<file path="config.mk">
export PLATFORM = ihp-sg13g2
export DESIGN_NAME = spi_packet_loader
export DESIGN_NICKNAME = d
export VERILOG_FILES = /design/src/rtl/tpu_pkg.sv /design/src/rtl/spi_packet_loader.sv
export SDC_FILE = /design/constraint.sdc
export NUM_CORES = 1
export LEC_CHECK = 0
export ABC_AREA = 1
export BUFFER_PORTS_ARGS = -buffer_cell sg13g2_buf_2
export CORE_ASPECT_RATIO = 0.6
export CORE_MARGIN = 20
export CORE_UTILIZATION = 25
export CTS_CLUSTER_DIAMETER = 120
export CTS_CLUSTER_SIZE = 4
export DETAILED_ROUTE_END_ITERATION = 6
export MAX_ROUTING_LAYER = Metal4
export PLACE_DENSITY = 0.45
export RECOVER_POWER = 25
export SETUP_SLACK_MARGIN = 0.5
export SYNTH_ARGS = -nofsm -noshare
export SYNTH_HDL_FRONTEND = slang
export SYNTH_SLANG_ARGS = --single-unit
</file>
<file path="constraint.sdc">
create_clock -name clk -period 1.7 [get_ports clk]
set_clock_uncertainty 0.05 [all_clocks]
set_input_delay 0.085 -clock clk [delete_from_list [all_inputs] [get_ports clk]]
set_output_delay 0.085 -clock clk [all_outputs]
set_load 0.03 [all_outputs]
</file>
<file path="src/rtl/tpu_pkg.sv">
// rtl/tpu_pkg.sv - shared encodings for the board/move packet loader
package tpu_pkg;

  // Square contents: piece kind in the low bits, colour in the top two bits
  localparam logic [7:0] EMPTY  = 8'h00;
  localparam logic [7:0] KING   = 8'h01;
  localparam logic [7:0] QUEEN  = 8'h02;
  localparam logic [7:0] BISHOP = 8'h03;
  localparam logic [7:0] ROOK   = 8'h04;
  localparam logic [7:0] KNIGHT = 8'h05;
  localparam logic [7:0] PAWN   = 8'h06;
  localparam logic [7:0] WHITE  = 8'h40;
  localparam logic [7:0] BLACK  = 8'h80;

  // Section markers that open the board and move parts of a packet
  localparam logic [7:0] GRID_HEADER = 8'b11_01_01_01;
  localparam logic [7:0] MOVE_HEADER = 8'b11_10_10_10;

  typedef enum logic [2:0] {
    ST_IDLE,
    ST_GRID,
    ST_WAIT_MH,
    ST_MOVE_HI,
    ST_MOVE_LO,
    ST_START,
    ST_DRAIN
  } loader_state_e;

  typedef enum logic [2:0] {
    ERR_NONE       = 3'd0,
    ERR_GRID_HDR   = 3'd1,
    ERR_SHORT_GRID = 3'd2,
    ERR_MOVE_HDR   = 3'd3,
    ERR_NO_MOVES   = 3'd4,
    ERR_ODD_BYTE   = 3'd5,
    ERR_OVERFLOW   = 3'd6
  } err_code_e;

endpackage

</file>
<file path="src/rtl/spi_packet_loader.sv">
// rtl/spi_packet_loader.sv - parses SPI packets into board and move memories, then starts the core
module spi_packet_loader
  import tpu_pkg::*;
#(
  parameter int                    DATA_WIDTH  = 8,
  parameter int                    MOVE_WIDTH  = 16,
  parameter int                    MAX_MOVES   = 220,
  parameter logic [DATA_WIDTH-1:0] GRID_HEADER = DATA_WIDTH'(tpu_pkg::GRID_HEADER),
  parameter logic [DATA_WIDTH-1:0] MOVE_HEADER = DATA_WIDTH'(tpu_pkg::MOVE_HEADER)
) (
  input  logic                  clk,
  input  logic                  rst,
  input  logic                  spi_iv,
  input  logic [DATA_WIDTH-1:0] spi_id,
  output logic                  grid_we,
  output logic [5:0]            grid_addr,
  output logic [DATA_WIDTH-1:0] grid_wdata,
  output logic                  move_we,
  output logic [7:0]            move_addr,
  output logic [MOVE_WIDTH-1:0] move_wdata,
  input  logic                  core_busy,
  output logic                  core_start,
  output logic [7:0]            move_count,
  output logic                  err,
  output logic [2:0]            err_code,
  output logic                  loading
);

  localparam logic [7:0] MAX_CNT = 8'(MAX_MOVES);

  loader_state_e         state_q, state_d;
  logic [5:0]            gcnt_q, gcnt_d;
  logic [7:0]            mcnt_q, mcnt_d;
  logic [DATA_WIDTH-1:0] hi_q, hi_d;
  logic                  grid_we_q, grid_we_d;
  logic [5:0]            grid_addr_q, grid_addr_d;
  logic [DATA_WIDTH-1:0] grid_wdata_q, grid_wdata_d;
  logic                  move_we_q, move_we_d;
  logic [7:0]            move_addr_q, move_addr_d;
  logic [MOVE_WIDTH-1:0] move_wdata_q, move_wdata_d;
  logic                  core_start_q, core_start_d;
  logic [7:0]            move_count_q, move_count_d;
  logic                  err_q, err_d;
  err_code_e             err_code_q, err_code_d;

  // Packet parser: next state, counters, write ports and error bookkeeping
  always_comb begin
    state_d      = state_q;
    gcnt_d       = gcnt_q;
    mcnt_d       = mcnt_q;
    hi_d         = hi_q;
    grid_we_d    = 1'b0;
    grid_addr_d  = grid_addr_q;
    grid_wdata_d = grid_wdata_q;
    move_we_d    = 1'b0;
    move_addr_d  = move_addr_q;
    move_wdata_d = move_wdata_q;
    core_start_d = 1'b0;
    move_count_d = move_count_q;
    err_d        = err_q;
    err_code_d   = err_code_q;

    case (state_q)
      ST_IDLE: begin
        if (spi_iv) begin
          if (spi_id == GRID_HEADER) begin
            state_d = ST_GRID;
            gcnt_d  = 6'd0;
            err_d   = 1'b0;
          end else begin
            state_d    = ST_DRAIN;
            err_d      = 1'b1;
            err_code_d = ERR_GRID_HDR;
          end
        end
      end

      ST_GRID: begin
        if (spi_iv) begin
          grid_we_d    = 1'b1;
          grid_addr_d  = gcnt_q;
          grid_wdata_d = spi_id;
          // The square counter stops at 63 rather than wrapping back to 0
          if (gcnt_q == 6'd63) begin
            state_d = ST_WAIT_MH;
          end else begin
            gcnt_d = gcnt_q + 6'd1;
          end
        end else begin
          state_d    = ST_IDLE;
          err_d      = 1'b1;
          err_code_d = ERR_SHORT_GRID;
        end
      end

      ST_WAIT_MH: begin
        if (spi_iv && (spi_id == MOVE_HEADER)) begin
          state_d = ST_MOVE_HI;
          mcnt_d  = 8'd0;
        end else begin
          state_d    = spi_iv ? ST_DRAIN : ST_IDLE;
          err_d      = 1'b1;
          err_code_d = ERR_MOVE_HDR;
        end
      end

      ST_MOVE_HI: begin
        if (spi_iv) begin
          if (mcnt_q == MAX_CNT) begin
            state_d    = ST_DRAIN;
            err_d      = 1'b1;
            err_code_d = ERR_OVERFLOW;
          end else begin
            hi_d    = spi_id;
            state_d = ST_MOVE_LO;
          end
        end else if (mcnt_q != 8'd0) begin
          state_d = ST_START;
        end else begin
          state_d    = ST_IDLE;
          err_d      = 1'b1;
          err_code_d = ERR_NO_MOVES;
        end
      end

      ST_MOVE_LO: begin
        if (spi_iv) begin
          move_we_d    = 1'b1;
          move_addr_d  = mcnt_q;
          move_wdata_d = MOVE_WIDTH'({hi_q, spi_id});
          mcnt_d       = mcnt_q + 8'd1;
          state_d      = ST_MOVE_HI;
        end else begin
          // The captured high byte is simply dropped; nothing is written
          state_d    = ST_IDLE;
          err_d      = 1'b1;
          err_code_d = ERR_ODD_BYTE;
        end
      end

      ST_START: begin
        if (!core_busy) begin
          core_start_d = 1'b1;
          move_count_d = mcnt_q;
          state_d      = ST_IDLE;
        end
      end

      ST_DRAIN: begin
        if (!spi_iv) begin
          state_d = ST_IDLE;
        end
      end

      default: state_d = ST_IDLE;
    endcase
  end

  // State and output registers; reset wins over any packet in flight
  always_ff @(posedge clk) begin
    if (rst) begin
      state_q      <= ST_IDLE;
      gcnt_q       <= '0;
      mcnt_q       <= '0;
      hi_q         <= '0;
      grid_we_q    <= 1'b0;
      grid_addr_q  <= '0;
      grid_wdata_q <= '0;
      move_we_q    <= 1'b0;
      move_addr_q  <= '0;
      move_wdata_q <= '0;
      core_start_q <= 1'b0;
      move_count_q <= '0;
      err_q        <= 1'b0;
      err_code_q   <= ERR_NONE;
    end else begin
      state_q      <= state_d;
      gcnt_q       <= gcnt_d;
      mcnt_q       <= mcnt_d;
      hi_q         <= hi_d;
      grid_we_q    <= grid_we_d;
      grid_addr_q  <= grid_addr_d;
      grid_wdata_q <= grid_wdata_d;
      move_we_q    <= move_we_d;
      move_addr_q  <= move_addr_d;
      move_wdata_q <= move_wdata_d;
      core_start_q <= core_start_d;
      move_count_q <= move_count_d;
      err_q        <= err_d;
      err_code_q   <= err_code_d;
    end
  end

  assign grid_we    = grid_we_q;
  assign grid_addr  = grid_addr_q;
  assign grid_wdata = grid_wdata_q;
  assign move_we    = move_we_q;
  assign move_addr  = move_addr_q;
  assign move_wdata = move_wdata_q;
  assign core_start = core_start_q;
  assign move_count = move_count_q;
  assign err        = err_q;
  assign err_code   = err_code_q;
  assign loading    = (state_q == ST_GRID)    || (state_q == ST_WAIT_MH) ||
                      (state_q == ST_MOVE_HI) || (state_q == ST_MOVE_LO);

endmodule

</file>
Yosys cells after proc, flatten, opt, wreduce, memory -nomap -nowiden
Index checks and enable logic that the tools add are counted.

Bits in registers: 78. Input port bits: 12. Output and inout port bits: 54.

$add $sub $neg: 2. Eq/ne operators: 26. Multiplexer cells: 40. Bitwise gates (word level): 5. Reduce and logical (&&, ||, !) cells: 23.

Operators with widths (number): $mux W3 (18); $ne A2 B2 Y1 const B (13); $eq A8 B8 Y1 const B (3); $mux W6 (4); $pmux W3 S7 (1); $mux W8 (2); $pmux W8 S2 (1); $pmux W3 S5 (1); $pmux W6 S2 (1); $eq A3 B3 Y1 const B (3); $mux W1 (9); $ne A3 B3 Y1 const B (3); $add A8 B1 Y8 const B (1); $reduce_and A8 Y1 (1); $reduce_bool A8 Y1 (1); $reduce_or A2 Y1 (4); $add A6 B1 Y6 const B (1); $eq A3 B2 Y1 const B (2); $eq A6 B6 Y1 const B (1); $reduce_and A2 Y1 (3); $reduce_and A3 Y1 (2); $reduce_and A6 Y1 (1); $not A1 Y1 (5); $reduce_and A5 Y1 (1); other kinds (10) (14).

Longest topological paths before layout
Gate-level depths: netlist (run 1).

Word-level depth: 4. Gate-level depth with buffers: 11. Mapped depth without buffers: 10.

Worst setup path after synthesis (run 1)
No wires, ideal clock.

Path kind: register -> register. From: register state_q[0]. To: register err_code_q[0], in the netlist err_code[0]. Setup time: 0.120 ns. Arrival: 0.910 ns. Data required time: 1.530 ns. Slack: 0.620 ns. Cell stages (with the launch flop): 11. Path buffers: 0. Clock period less this slack: 1.080 ns. Cell sequence: dfrbpq_1 -> inv_8 -> nor2_2 -> nand2_2 -> nor2_2 -> nand2_2 -> nand2_2 -> nor2_2 -> nand3_1 -> nand2_1 -> nor2_1.

Cells in the longest elaborated chain, start to end: 3.

Ends and longest elaborated chain: from (decl) (line spi_packet_loader.sv:31) `loader_state_e state_q, state_d;`; from (signal assigned) (line spi_packet_loader.sv:177) `state_q <= state_d;`; $eq A3 B2 Y1 (tied with other cells) (line spi_packet_loader.sv:63) `case (state_q)`; $ne A3 B3 Y1 (no line) (tied with other cells); $reduce_and A8 Y1 (no line); to (signal assigned) (line spi_packet_loader.sv:190) `err_code_q <= err_code_d;`; to (decl) (line spi_packet_loader.sv:44) `err_code_e err_code_q, err_code_d;`.

Parallel ways exist; a longest one is shown, timed or not. A chain may end at the register's enable or synchronous reset.

Worst setup path after layout (run 1)
From: register state_q[0]. To: register err_code_q[2], in the netlist err_code[2].

The elaborated chain is that of the path after synthesis.

==> flow_summary_export.csv, run 1 <==
group,metric,value,unit
floorplan,ioPinCount,66,
power_and_ir_drop,power_density,651,nW/um^2
drt,wl_metal3,8.26,mm
timing,drv_fanout,1,
timing,max_freq,813,MHz
timing,final.min_clock_period,1.23,ns
clock_tree,h-tree-depth,4,
drt,drc,0,
worst_setup_path,crit_chain,"buf_8 > inv_8 > nor2_2 > nand2_2 > and2_1 > buf_1 > buf_1 > buf_1 > buf_1 > buf_1 > nand3_1 > nand2_1 > nor2_1",
place,pre_cts_ws,0.307,ns
place,place_inst,606,
power_and_ir_drop,p_leak,1120,nW
timing,period_share,0.724,
worst_setup_path,cpPeakStageDelay,0.21,ns
worst_setup_path,critPathMaxFanout,4,
grt,grt_max_degree,17,
drt,wl_per_cell,23.6,um
finish,final_core_util,0.355,
grt,grt_pass1_vias,3734,
worst_setup_path,required,1.83,ns
worst_setup_path,cp_common_cell,"buf_1",
power_and_ir_drop,pwr-share-comb,0.199,
finish,drive_above_1_share,0.168,
grt,antenna_found_initial,0,
timing,fin_ws,0.469,ns
floorplan,die_width,255,um
finish,final_cells,678,
floorplan,taps,0,
drt,drt_iter0_markers,118,
timing,rsz0062_at_grt,"yes",
clock_tree,cts-root-buf,"buf_8",
drt,dr.pass1.iters,4,
synth,synth_warnings,1,
power_and_ir_drop,seqPwrFrac,0.473,
timing,setup_violations,0,
clock_tree,clkTransAtPathRegs,0.03,ns
drt,metal4_wirelength,109,um
power_and_ir_drop,switching_share,0.241,
power_and_ir_drop,power.total,6.18,mW
floorplan,rows,33,
floorplan,die_y,169,um
place,io_buffer_count,65,
drt,dr.max_layer_used,"Metal4",
finish,fin_nets,690,
grt,grt_overflow_total,0,
floorplan,coreArea,26700,um^2
place,place_hpwl,12.3,mm
drt,vias,3479,
worst_setup_path,critPathCaptureType,"flip-flop",
drt,drt-metal2-wl,7.66,mm
synth,syn_avg_cell_area,15.4,um^2
timing,slew_viol_final,0,
grt,grt_pass1_wl,24.4,mm
worst_setup_path,worst-setup-path-type,"reg2reg",
drt,via_per_inst,5.13,
synth,synth_area,6910,um^2
timing,tns,0,ns
clock_tree,cts.sinks,78,
power_and_ir_drop,pwr-share-clk,0.328,
worst_setup_path,path_buf_inv,7,
outcome,outcome,"complete, but fails checks",
timing,tightest_slew,0.245,ns
worst_setup_path,critical-path-top-delay-family,"buffers and inverters",
finish,num_antenna_cells,0,
clock_tree,cts_buffers,17,
power_and_ir_drop,intPower,4.69,mW
power_and_ir_drop,power_switching,1.49,mW
worst_setup_path,arrival,1.36,ns
worst_setup_path,cp_slowest_cell,"dfrbpq_2",
hold_path,hp-class,"in2reg",
timing,hold_viol_final,1,
synth,yosysSeqAreaShare,0.553,
worst_setup_path,critical_path.startpoint_type,"flip-flop",
clock_tree,clock_path_buffers,2,
grt,grt.total_usage,0.0701,
floorplan,initial_core_util,0.259,
synth,ys_ff_latch,78,
run,maxCapViolCount,0,
floorplan,die-area,43000,um^2
finish,area_delta_synth_final,37.4,%
timing,relSlewSlack,0.902,
clock_tree,worstSkewPairLatency,0.30,ns
synth,syn_inst,448,
timing,hold_ws,-0.000791,ns
drt,postRouteAntennaNets,0,
finish,fillers,1790,
power_and_ir_drop,vdd_drop_max,9120,uV
synth,yosys.cell_types.count,24,
outcome,violations,"hold timing, fanout limit",
place,place_congestion,0.630,
clock_tree,cts_tree,"done",
drt,postRouteWirelength,16.0,mm
-- cells in the mapped netlist, drive strengths merged --
cell     n  area (um^2)
a21oi   72          659
and2     1         9.07
buf     20          258
dfrbpq  78         3820
inv     59          345
nand2   66          504
nand2b   1         9.07
nand3   16          145
nand4    2         21.8
nor2    54          421
nor2b    4         36.3
nor3    15          136
o21ai   59          535
tiehi    1         7.26
-- worst reg2reg max path, stage delays in order (launching register included) --
cell and delay (ns):
dfrbpq_2 0.21, buf_8 0.09, inv_8 0.03, nor2_2 0.07, nand2_2 0.08, and2_1 0.10
buf_1 0.07, buf_1 0.06, buf_1 0.06, buf_1 0.06, buf_1 0.06, nand3_1 0.04
nand2_1 0.06, nor2_1 0.06
-- metrics by stage --
| stage | hold slack (ns) | cell area [um^2] |
|---|---|---|
| after floorplan | 0.146 | 7470 |
| after global placement | 0.228 | 8080 |
| after detailed placement | 0.229 | 8080 |
| after CTS | 0.00480 | 9240 |
| after global routing | 0.0154 | 9490 |
| final | -0.000791 | 9490 |
-- state kept, by name (all words and copies together) (netlist names) --
register and flops:
move_wdata 16, grid_wdata 8, err_code 3, mcnt_q 8, grid_addr 6, core_start 1, move_we 1, state_q 3
gcnt_q 6, move_count 8, move_addr 8, grid_we 1, err 1, hi_q 8
-- cells by family (layout without fill, tap and decap cells) --
logic type,Yosys count,after routing,share of synthesized area
AOI/OAI and AO/OA,131,131,0.173
buffers and inverters,79,232,0.0872
DFF,78,78,0.553
other,1,78,0.00105
and+or+nand+nor,159,159,0.186
-- cell usage in the layout (no fill, tap or decap), drive strengths merged, types with 15 or more instances in the layout --
cell type,netlist,routed
a21oi,72,72
buf,20,162
dfrbpq,78,78
inv,59,61
nand2,66,66
nand3,16,16
nor2,54,54
nor3,15,15
o21ai,59,59
tiehi,1,78
-- layer usage --
layer | global-route usage | up-vias
Metal2 | 0.107 | 1544
Metal1 | - | 1912
Metal3 | 0.0953 | 23
Metal5 | - | -
Metal4 | 0 | 0
-- layout make-up --
| class | count | area, um^2 | share of cell area |
|---|---|---|---|
| sequential | 78 | 3840 | 0.404 |
| multi-input combinational | 290 | 2550 | 0.269 |
| timing repair buffer | 154 | 1430 | 0.150 |
| clock buffer | 17 | 749 | 0.0790 |
| tie | 78 | 566 | 0.0596 |
| inverter | 59 | 352 | 0.0371 |
| clock inverter | 2 | 10.9 | 0.00115 |
-- power by group through the flow --
stage | logic (mW) | registers [mW] | clock network [mW]
after floorplan | 0.595 | 3.07 | 0
after global placement | 1.04 | 2.95 | 0
after detailed placement | 1.03 | 2.94 | 0
after CTS | 1.18 | 2.92 | 2.07
after global routing | 1.35 | 2.94 | 2.14
final | 1.23 | 2.92 | 2.02
-- repair_timing --
item	CTS	global route
cloned	0	0
hold endpoints to repair	18	0
resized for setup	18	31
setup buffers	20	24
hold buffers	9	0
setup endpoints to repair	54	48
pin swaps	6	18
-- path summary, 6_finish.rpt --
path	depth (start not counted)	from	slack, ns	end
worst min register to register	2	move_count[1]$_SDFFE_PP0P_	0.23	move_count[1]$_SDFFE_PP0P_
worst min-delay path	3	spi_id[0]	-0.0008	move_wdata[0]$_SDFFE_PP0P_
worst max register to register	13	state_q[0]$_SDFFE_PP0P_	0.47	err_code[2]$_SDFFE_PP0P_
worst max-delay path	13	state_q[0]$_SDFFE_PP0P_	0.47	err_code[2]$_SDFFE_PP0P_
(Power assumes the default switching activity.)
==> inputs of run 2 (changes only) <==
PLACE_DENSITY = 0.46   (was 0.45)
clock period = 1.13 ns   (was 1.7 ns; I/O delays follow)
==> run 2 against run 1 <==
The flow finishes with violations (hold timing, fanout limit, setup timing). First-iteration DRC count increased by 7.6%. Via count is 10% higher. Utilization increased by 9.5 points. Setup slack got worse by 0.53 ns. Register-to-register slack lost 0.53 ns. Sequential power is 53% higher. Critical path type unchanged. Critical endpoint is now state_q[1]$_SDFFE_PP0P_. Largest power group unchanged. Highest routed layer unchanged.
==> flow_summary_export.csv, run 2 (same netlist as run 1, synthesis figures left out) <==
group,metric,value,unit
timing,period_share,1.06,
clock_tree,cts.sinks,78,
worst_setup_path,critical-path-top-delay-family,"buffers and inverters",
place,post_dp_cell_area,8560,um^2
finish,layout_common_cells,"135 x buf_1, 78 x tiehi, 72 x buf_8, 59 x o21ai_1, 52 x inv_1",
finish,layout_commonest_cell,"buf_1",
worst_setup_path,cpPeakStageDelay,0.22,ns
clock_tree,cts-root-buf,"buf_8",
worst_setup_path,critical_path.startpoint_type,"flip-flop",
worst_setup_path,critPathCaptureType,"flip-flop",
clock_tree,clkTransAtPathRegs,0.03,ns
place,io_buffer_count,65,
worst_setup_path,reg2regPathDepth,11,
finish,fin_nets,779,
worst_setup_path,critPathMaxFanout,6,
timing,rsz0062_at_grt,"yes",
floorplan,initial_core_util,0.259,
clock_tree,clock_path_buffers,2,
drt,vias,3827,
timing,slew_viol_final,0,
floorplan,die_y,169,um
timing,fin_ws,-0.0646,ns
worst_setup_path,arrival,1.31,ns
run,maxCapViolCount,0,
drt,via_per_inst,4.91,
drt,drt_iter0_markers,127,
timing,max_freq,837,MHz
worst_setup_path,crit_cells,11,
place,place_hpwl,13.1,mm
grt,grt_max_degree,17,
power_and_ir_drop,vdd_drop_max,9210,uV
timing,tightest_slew,0.229,ns
grt,grt_pass1_vias,4065,
floorplan,coreArea,26700,um^2
drt,wl_per_cell,22.9,um
timing,hold_viol_final,1,
clock_tree,ctsHoldBuffers,6,
floorplan,rows,33,
timing,tns,-0.328,ns
floorplan,ioPinCount,66,
clock_tree,cts_tree,"done",
worst_setup_path,worst-setup-path-type,"reg2reg",
drt,postRouteWirelength,17.9,mm
outcome,outcome,"complete, but fails checks",
finish,largest_reg_flops,16,
drt,drc,0,
grt,grt_overflow_total,0,
clock_tree,h-tree-depth,4,
worst_setup_path,required,1.25,ns
place,place_congestion,0.619,
worst_setup_path,crit_chain,"buf_8 > nor2_2 > nand2_2 > buf_2 > nor2_2 > buf_1 > buf_1 > a21oi_2 > nand3_1 > nand2_2 > a21oi_2",
clock_tree,worstSkewPairLatency,0.29,ns
floorplan,die_width,255,um
timing,hold_ws,-0.00523,ns
drt,postRouteAntennaNets,0,
floorplan,taps,0,
outcome,violations,"hold timing, fanout limit, setup timing",
grt,antenna_found_initial,0,
timing,setup_violations,15,
timing,final.min_clock_period,1.19,ns
finish,fillers,1619,
finish,drive_above_1_share,0.353,
finish,design_area,12000,um^2
worst_setup_path,path_buf_inv,4,
drt,dr.pass1.iters,4,
grt,grt.total_usage,0.0775,
finish,area_delta_synth_final,74.0,%
power_and_ir_drop,p_leak,1030,nW
grt,grt_pass1_wl,27.1,mm
finish,num_antenna_cells,0,
worst_setup_path,cp_slowest_cell,"dfrbpq_2",
hold_path,hp-class,"in2reg",
timing,drv_fanout,1,
timing,relSlewSlack,0.909,
floorplan,die-area,43000,um^2
clock_tree,cts_buffers,17,
power_and_ir_drop,power_density,903,nW/um^2
finish,final_core_util,0.450,
hold_path,hold_depth,4,
[run 2: changes by cell type in the layout (fill, tap and decap cells not counted), sizes merged]
cell         delta
dlygate4sd3     -3
buf           +105
[run 2: final timing paths]
| check | from | end | slack (ns) |
|---|---|---|---|
| min reg2reg | hi_q[0]$_SDFFE_PP0P_ | hi_q[0]$_SDFFE_PP0P_ | 0.24 |
| max reg2reg | state_q[2]$_SDFFE_PP0P_ | state_q[1]$_SDFFE_PP0P_ | -0.06 |
| min | spi_iv | grid_we$_SDFF_PP0_ | -0.005 |
| max | state_q[2]$_SDFFE_PP0P_ | state_q[1]$_SDFFE_PP0P_ | -0.06 |
[run 2: per-layer routing]
metal | up-vias | routed length [um] | track usage
Metal3 | 47 | 8740 | 0.102
Metal1 | 2101 | - | -
Metal4 | 0 | 234 | 0
Metal2 | 1679 | 8920 | 0.123
Metal5 | - | 0 | -
[run 2: worst min-delay path, cell delays in order]
cell and delay, ns:
buf_2 0.09, nand2_1 0.06, buf_1 0.07, nor2_1 0.03
[run 2: per-stage QoR]
stage | setup WS (ns) | instances | power, mW
floorplan | 0.117 | 525 | 5.67
global placement | -0.0247 | 646 | 6.16
detailed placement | -0.0522 | 646 | 6.17
CTS | -0.0160 | 760 | 10.7
global route | -0.120 | 780 | 11.3
finish | -0.0646 | 780 | 10.9
[run 2: where the power goes]
group	total, mW	internal [mW]	switching, mW
sequential	4.48	4.27	0.207
combinational	3.12	1.69	1.43
clock	3.25	2.25	0.997
[run 2: cell type report]
class | instances | area, um^2 | share of cell area
sequential | 78 | 3910 | 0.325
timing repair buffer | 243 | 3510 | 0.292
multi-input combinational | 290 | 2820 | 0.234
clock buffer | 30 | 844 | 0.0702
tie | 78 | 566 | 0.0471
inverter | 59 | 367 | 0.0305
clock inverter | 2 | 10.9 | 0.000906
[run 2: repair_timing]
item,CTS,global route
hold endpoints to repair,17,1
setup buffers,76,20
pin swaps,33,30
setup endpoints to repair,132,132
gates resized for setup,254,34
==> inputs of run 3 (changes only) <==
SLEW_MARGIN = 20   (was not set)
clock period = 1 ns   (was 1.13 ns; I/O delays follow)
==> run 3 against run 2 <==
The flow still finishes with violations (hold timing, fanout limit, setup timing). Wire length up 1.1%. Combinational power is 6% higher. Maximum frequency decreased by 0.77%. Critical endpoint is now err_code[2]$_SDFFE_PP0P_. Highest routed layer unchanged.
==> flow_summary_export.csv, run 3 (same netlist as run 1, synthesis figures left out) <==
group,metric,value,unit
timing,fin_ws,-0.204,ns
place,place_congestion,0.620,
timing,hold_ws,-0.0167,ns
clock_tree,h-tree-depth,4,
power_and_ir_drop,power_density,1010,nW/um^2
clock_tree,cts-root-buf,"buf_8",
finish,largest_reg_flops,16,
run,maxCapViolCount,0,
drt,drc,0,
worst_setup_path,critical_path.startpoint_type,"flip-flop",
outcome,violations,"hold timing, fanout limit, setup timing",
floorplan,taps,0,
place,place_hpwl,13.4,mm
timing,hold_viol_final,5,
grt,antenna_found_initial,0,
drt,drt_iter0_markers,183,
timing,period_share,1.20,
floorplan,die_y,169,um
finish,drive_above_1_share,0.326,
timing,setup_violations,75,
power_and_ir_drop,vdd_drop_max,10600,uV
drt,dr.pass1.iters,4,
grt,grt_pass1_wl,26.9,mm
drt,postRouteAntennaNets,0,
place,io_buffer_count,65,
timing,max_freq,831,MHz
drt,via_per_inst,4.80,
power_and_ir_drop,power.total,12.1,mW
floorplan,rows,33,
grt,grt_pass1_vias,4199,
finish,layout_common_cells,"177 x buf_1, 78 x tiehi, 73 x buf_8, 59 x o21ai_1, 54 x inv_1",
grt,grt.total_usage,0.0770,
timing,final.min_clock_period,1.20,ns
worst_setup_path,arrival,1.33,ns
drt,vias,3905,
worst_setup_path,critPathMaxFanout,4,
clock_tree,clock_path_buffers,2,
timing,tightest_slew,0.259,ns
worst_setup_path,required,1.12,ns
clock_tree,worstSkewPairLatency,0.30,ns
worst_setup_path,critPathCaptureType,"flip-flop",
finish,area_delta_synth_final,73.4,%
floorplan,initial_core_util,0.259,
floorplan,die_width,255,um
outcome,outcome,"complete, but fails checks",
finish,fin_nets,813,
hold_path,hp-class,"in2reg",
timing,relSlewSlack,0.897,
finish,fillers,1648,
floorplan,coreArea,26700,um^2
grt,grt_overflow_total,0,
timing,tns,-7.69,ns
timing,drv_fanout,1,
timing,rsz0062_at_grt,"yes",
floorplan,die-area,43000,um^2
drt,wl_per_cell,22.2,um
clock_tree,cts_buffers,17,
place,pre_cts_ws,-0.165,ns
clock_tree,cts_tree,"done",
drt,postRouteWirelength,18.1,mm
timing,slew_viol_final,0,
clock_tree,cts.sinks,78,
power_and_ir_drop,p_leak,1020,nW
finish,layout_commonest_cell,"buf_1",
worst_setup_path,worst-setup-path-type,"reg2reg",
floorplan,ioPinCount,66,
finish,num_antenna_cells,0,
grt,grt_max_degree,17,
clock_tree,clkTransAtPathRegs,0.03,ns
[run 3: critical path, cell delays in order (launching register included)]
cell and delay (ns):
dfrbpq_2 0.22, buf_8 0.09, nor2_2 0.07, nand2_2 0.09, buf_2 0.09, and2_2 0.09
buf_1 0.06, buf_1 0.06, buf_1 0.06, buf_1 0.06, nand3_1 0.04, nand2_1 0.05
nor2_1 0.05
[run 3: per-layer routing]
layer | vias up | global-route usage | routed length [um]
Metal4 | 0 | 0 | 313
Metal3 | 60 | 0.101 | 8790
Metal5 | - | - | 0
Metal1 | 2173 | - | -
Metal2 | 1672 | 0.122 | 8990
[run 3: power by group]
| part | internal (mW) | switching (mW) |
|---|---|---|
| Clock | 2.54 | 1.13 |
| Combinational | 1.71 | 1.60 |
| Sequential | 4.83 | 0.240 |
| Total | 9.08 | 2.97 |
[run 3: through the flow]
step	hold slack, ns	utilization	cell area (um^2)	instances
floorplan	0.111	-	7730	525
global placement	0.229	0.335	8950	692
detailed placement	0.230	0.335	8950	692
CTS	-0.0501	0.433	11600	786
global route	-0.0231	0.449	12000	814
finish	-0.0167	0.449	12000	814
[run 3: final timing paths]
path | startpoint | to | slack [ns] | cells after the start
worst min-delay path | spi_id[7] | grid_wdata[7]$_SDFFE_PP0P_ | -0.02 | 4
worst min register to register | gcnt_q[5]$_SDFFE_PP0P_ | gcnt_q[5]$_SDFFE_PP0P_ | 0.25 | 2
worst max register to register | state_q[2]$_SDFFE_PP0P_ | err_code[2]$_SDFFE_PP0P_ | -0.20 | 12
worst max-delay path | state_q[2]$_SDFFE_PP0P_ | err_code[2]$_SDFFE_PP0P_ | -0.20 | 12
[run 3: timing repair]
item	4_1_cts	5_1_grt
setup buffers	62	28
gates cloned	0	0
hold endpoints to repair	13	5
setup endpoints to repair	132	132
gates resized for setup	210	39
pin swaps	23	31
[run 3: layout make-up]
type | instances | area, um^2 | share of cell area
Sequential cell | 78 | 3900 | 0.326
Clock inverter | 2 | 10.9 | 0.000909
Tie cell | 78 | 566 | 0.0473
Inverter | 59 | 363 | 0.0303
Multi-Input combinational cell | 290 | 2790 | 0.233
Clock buffer | 30 | 844 | 0.0704
Timing Repair Buffer | 277 | 3500 | 0.292
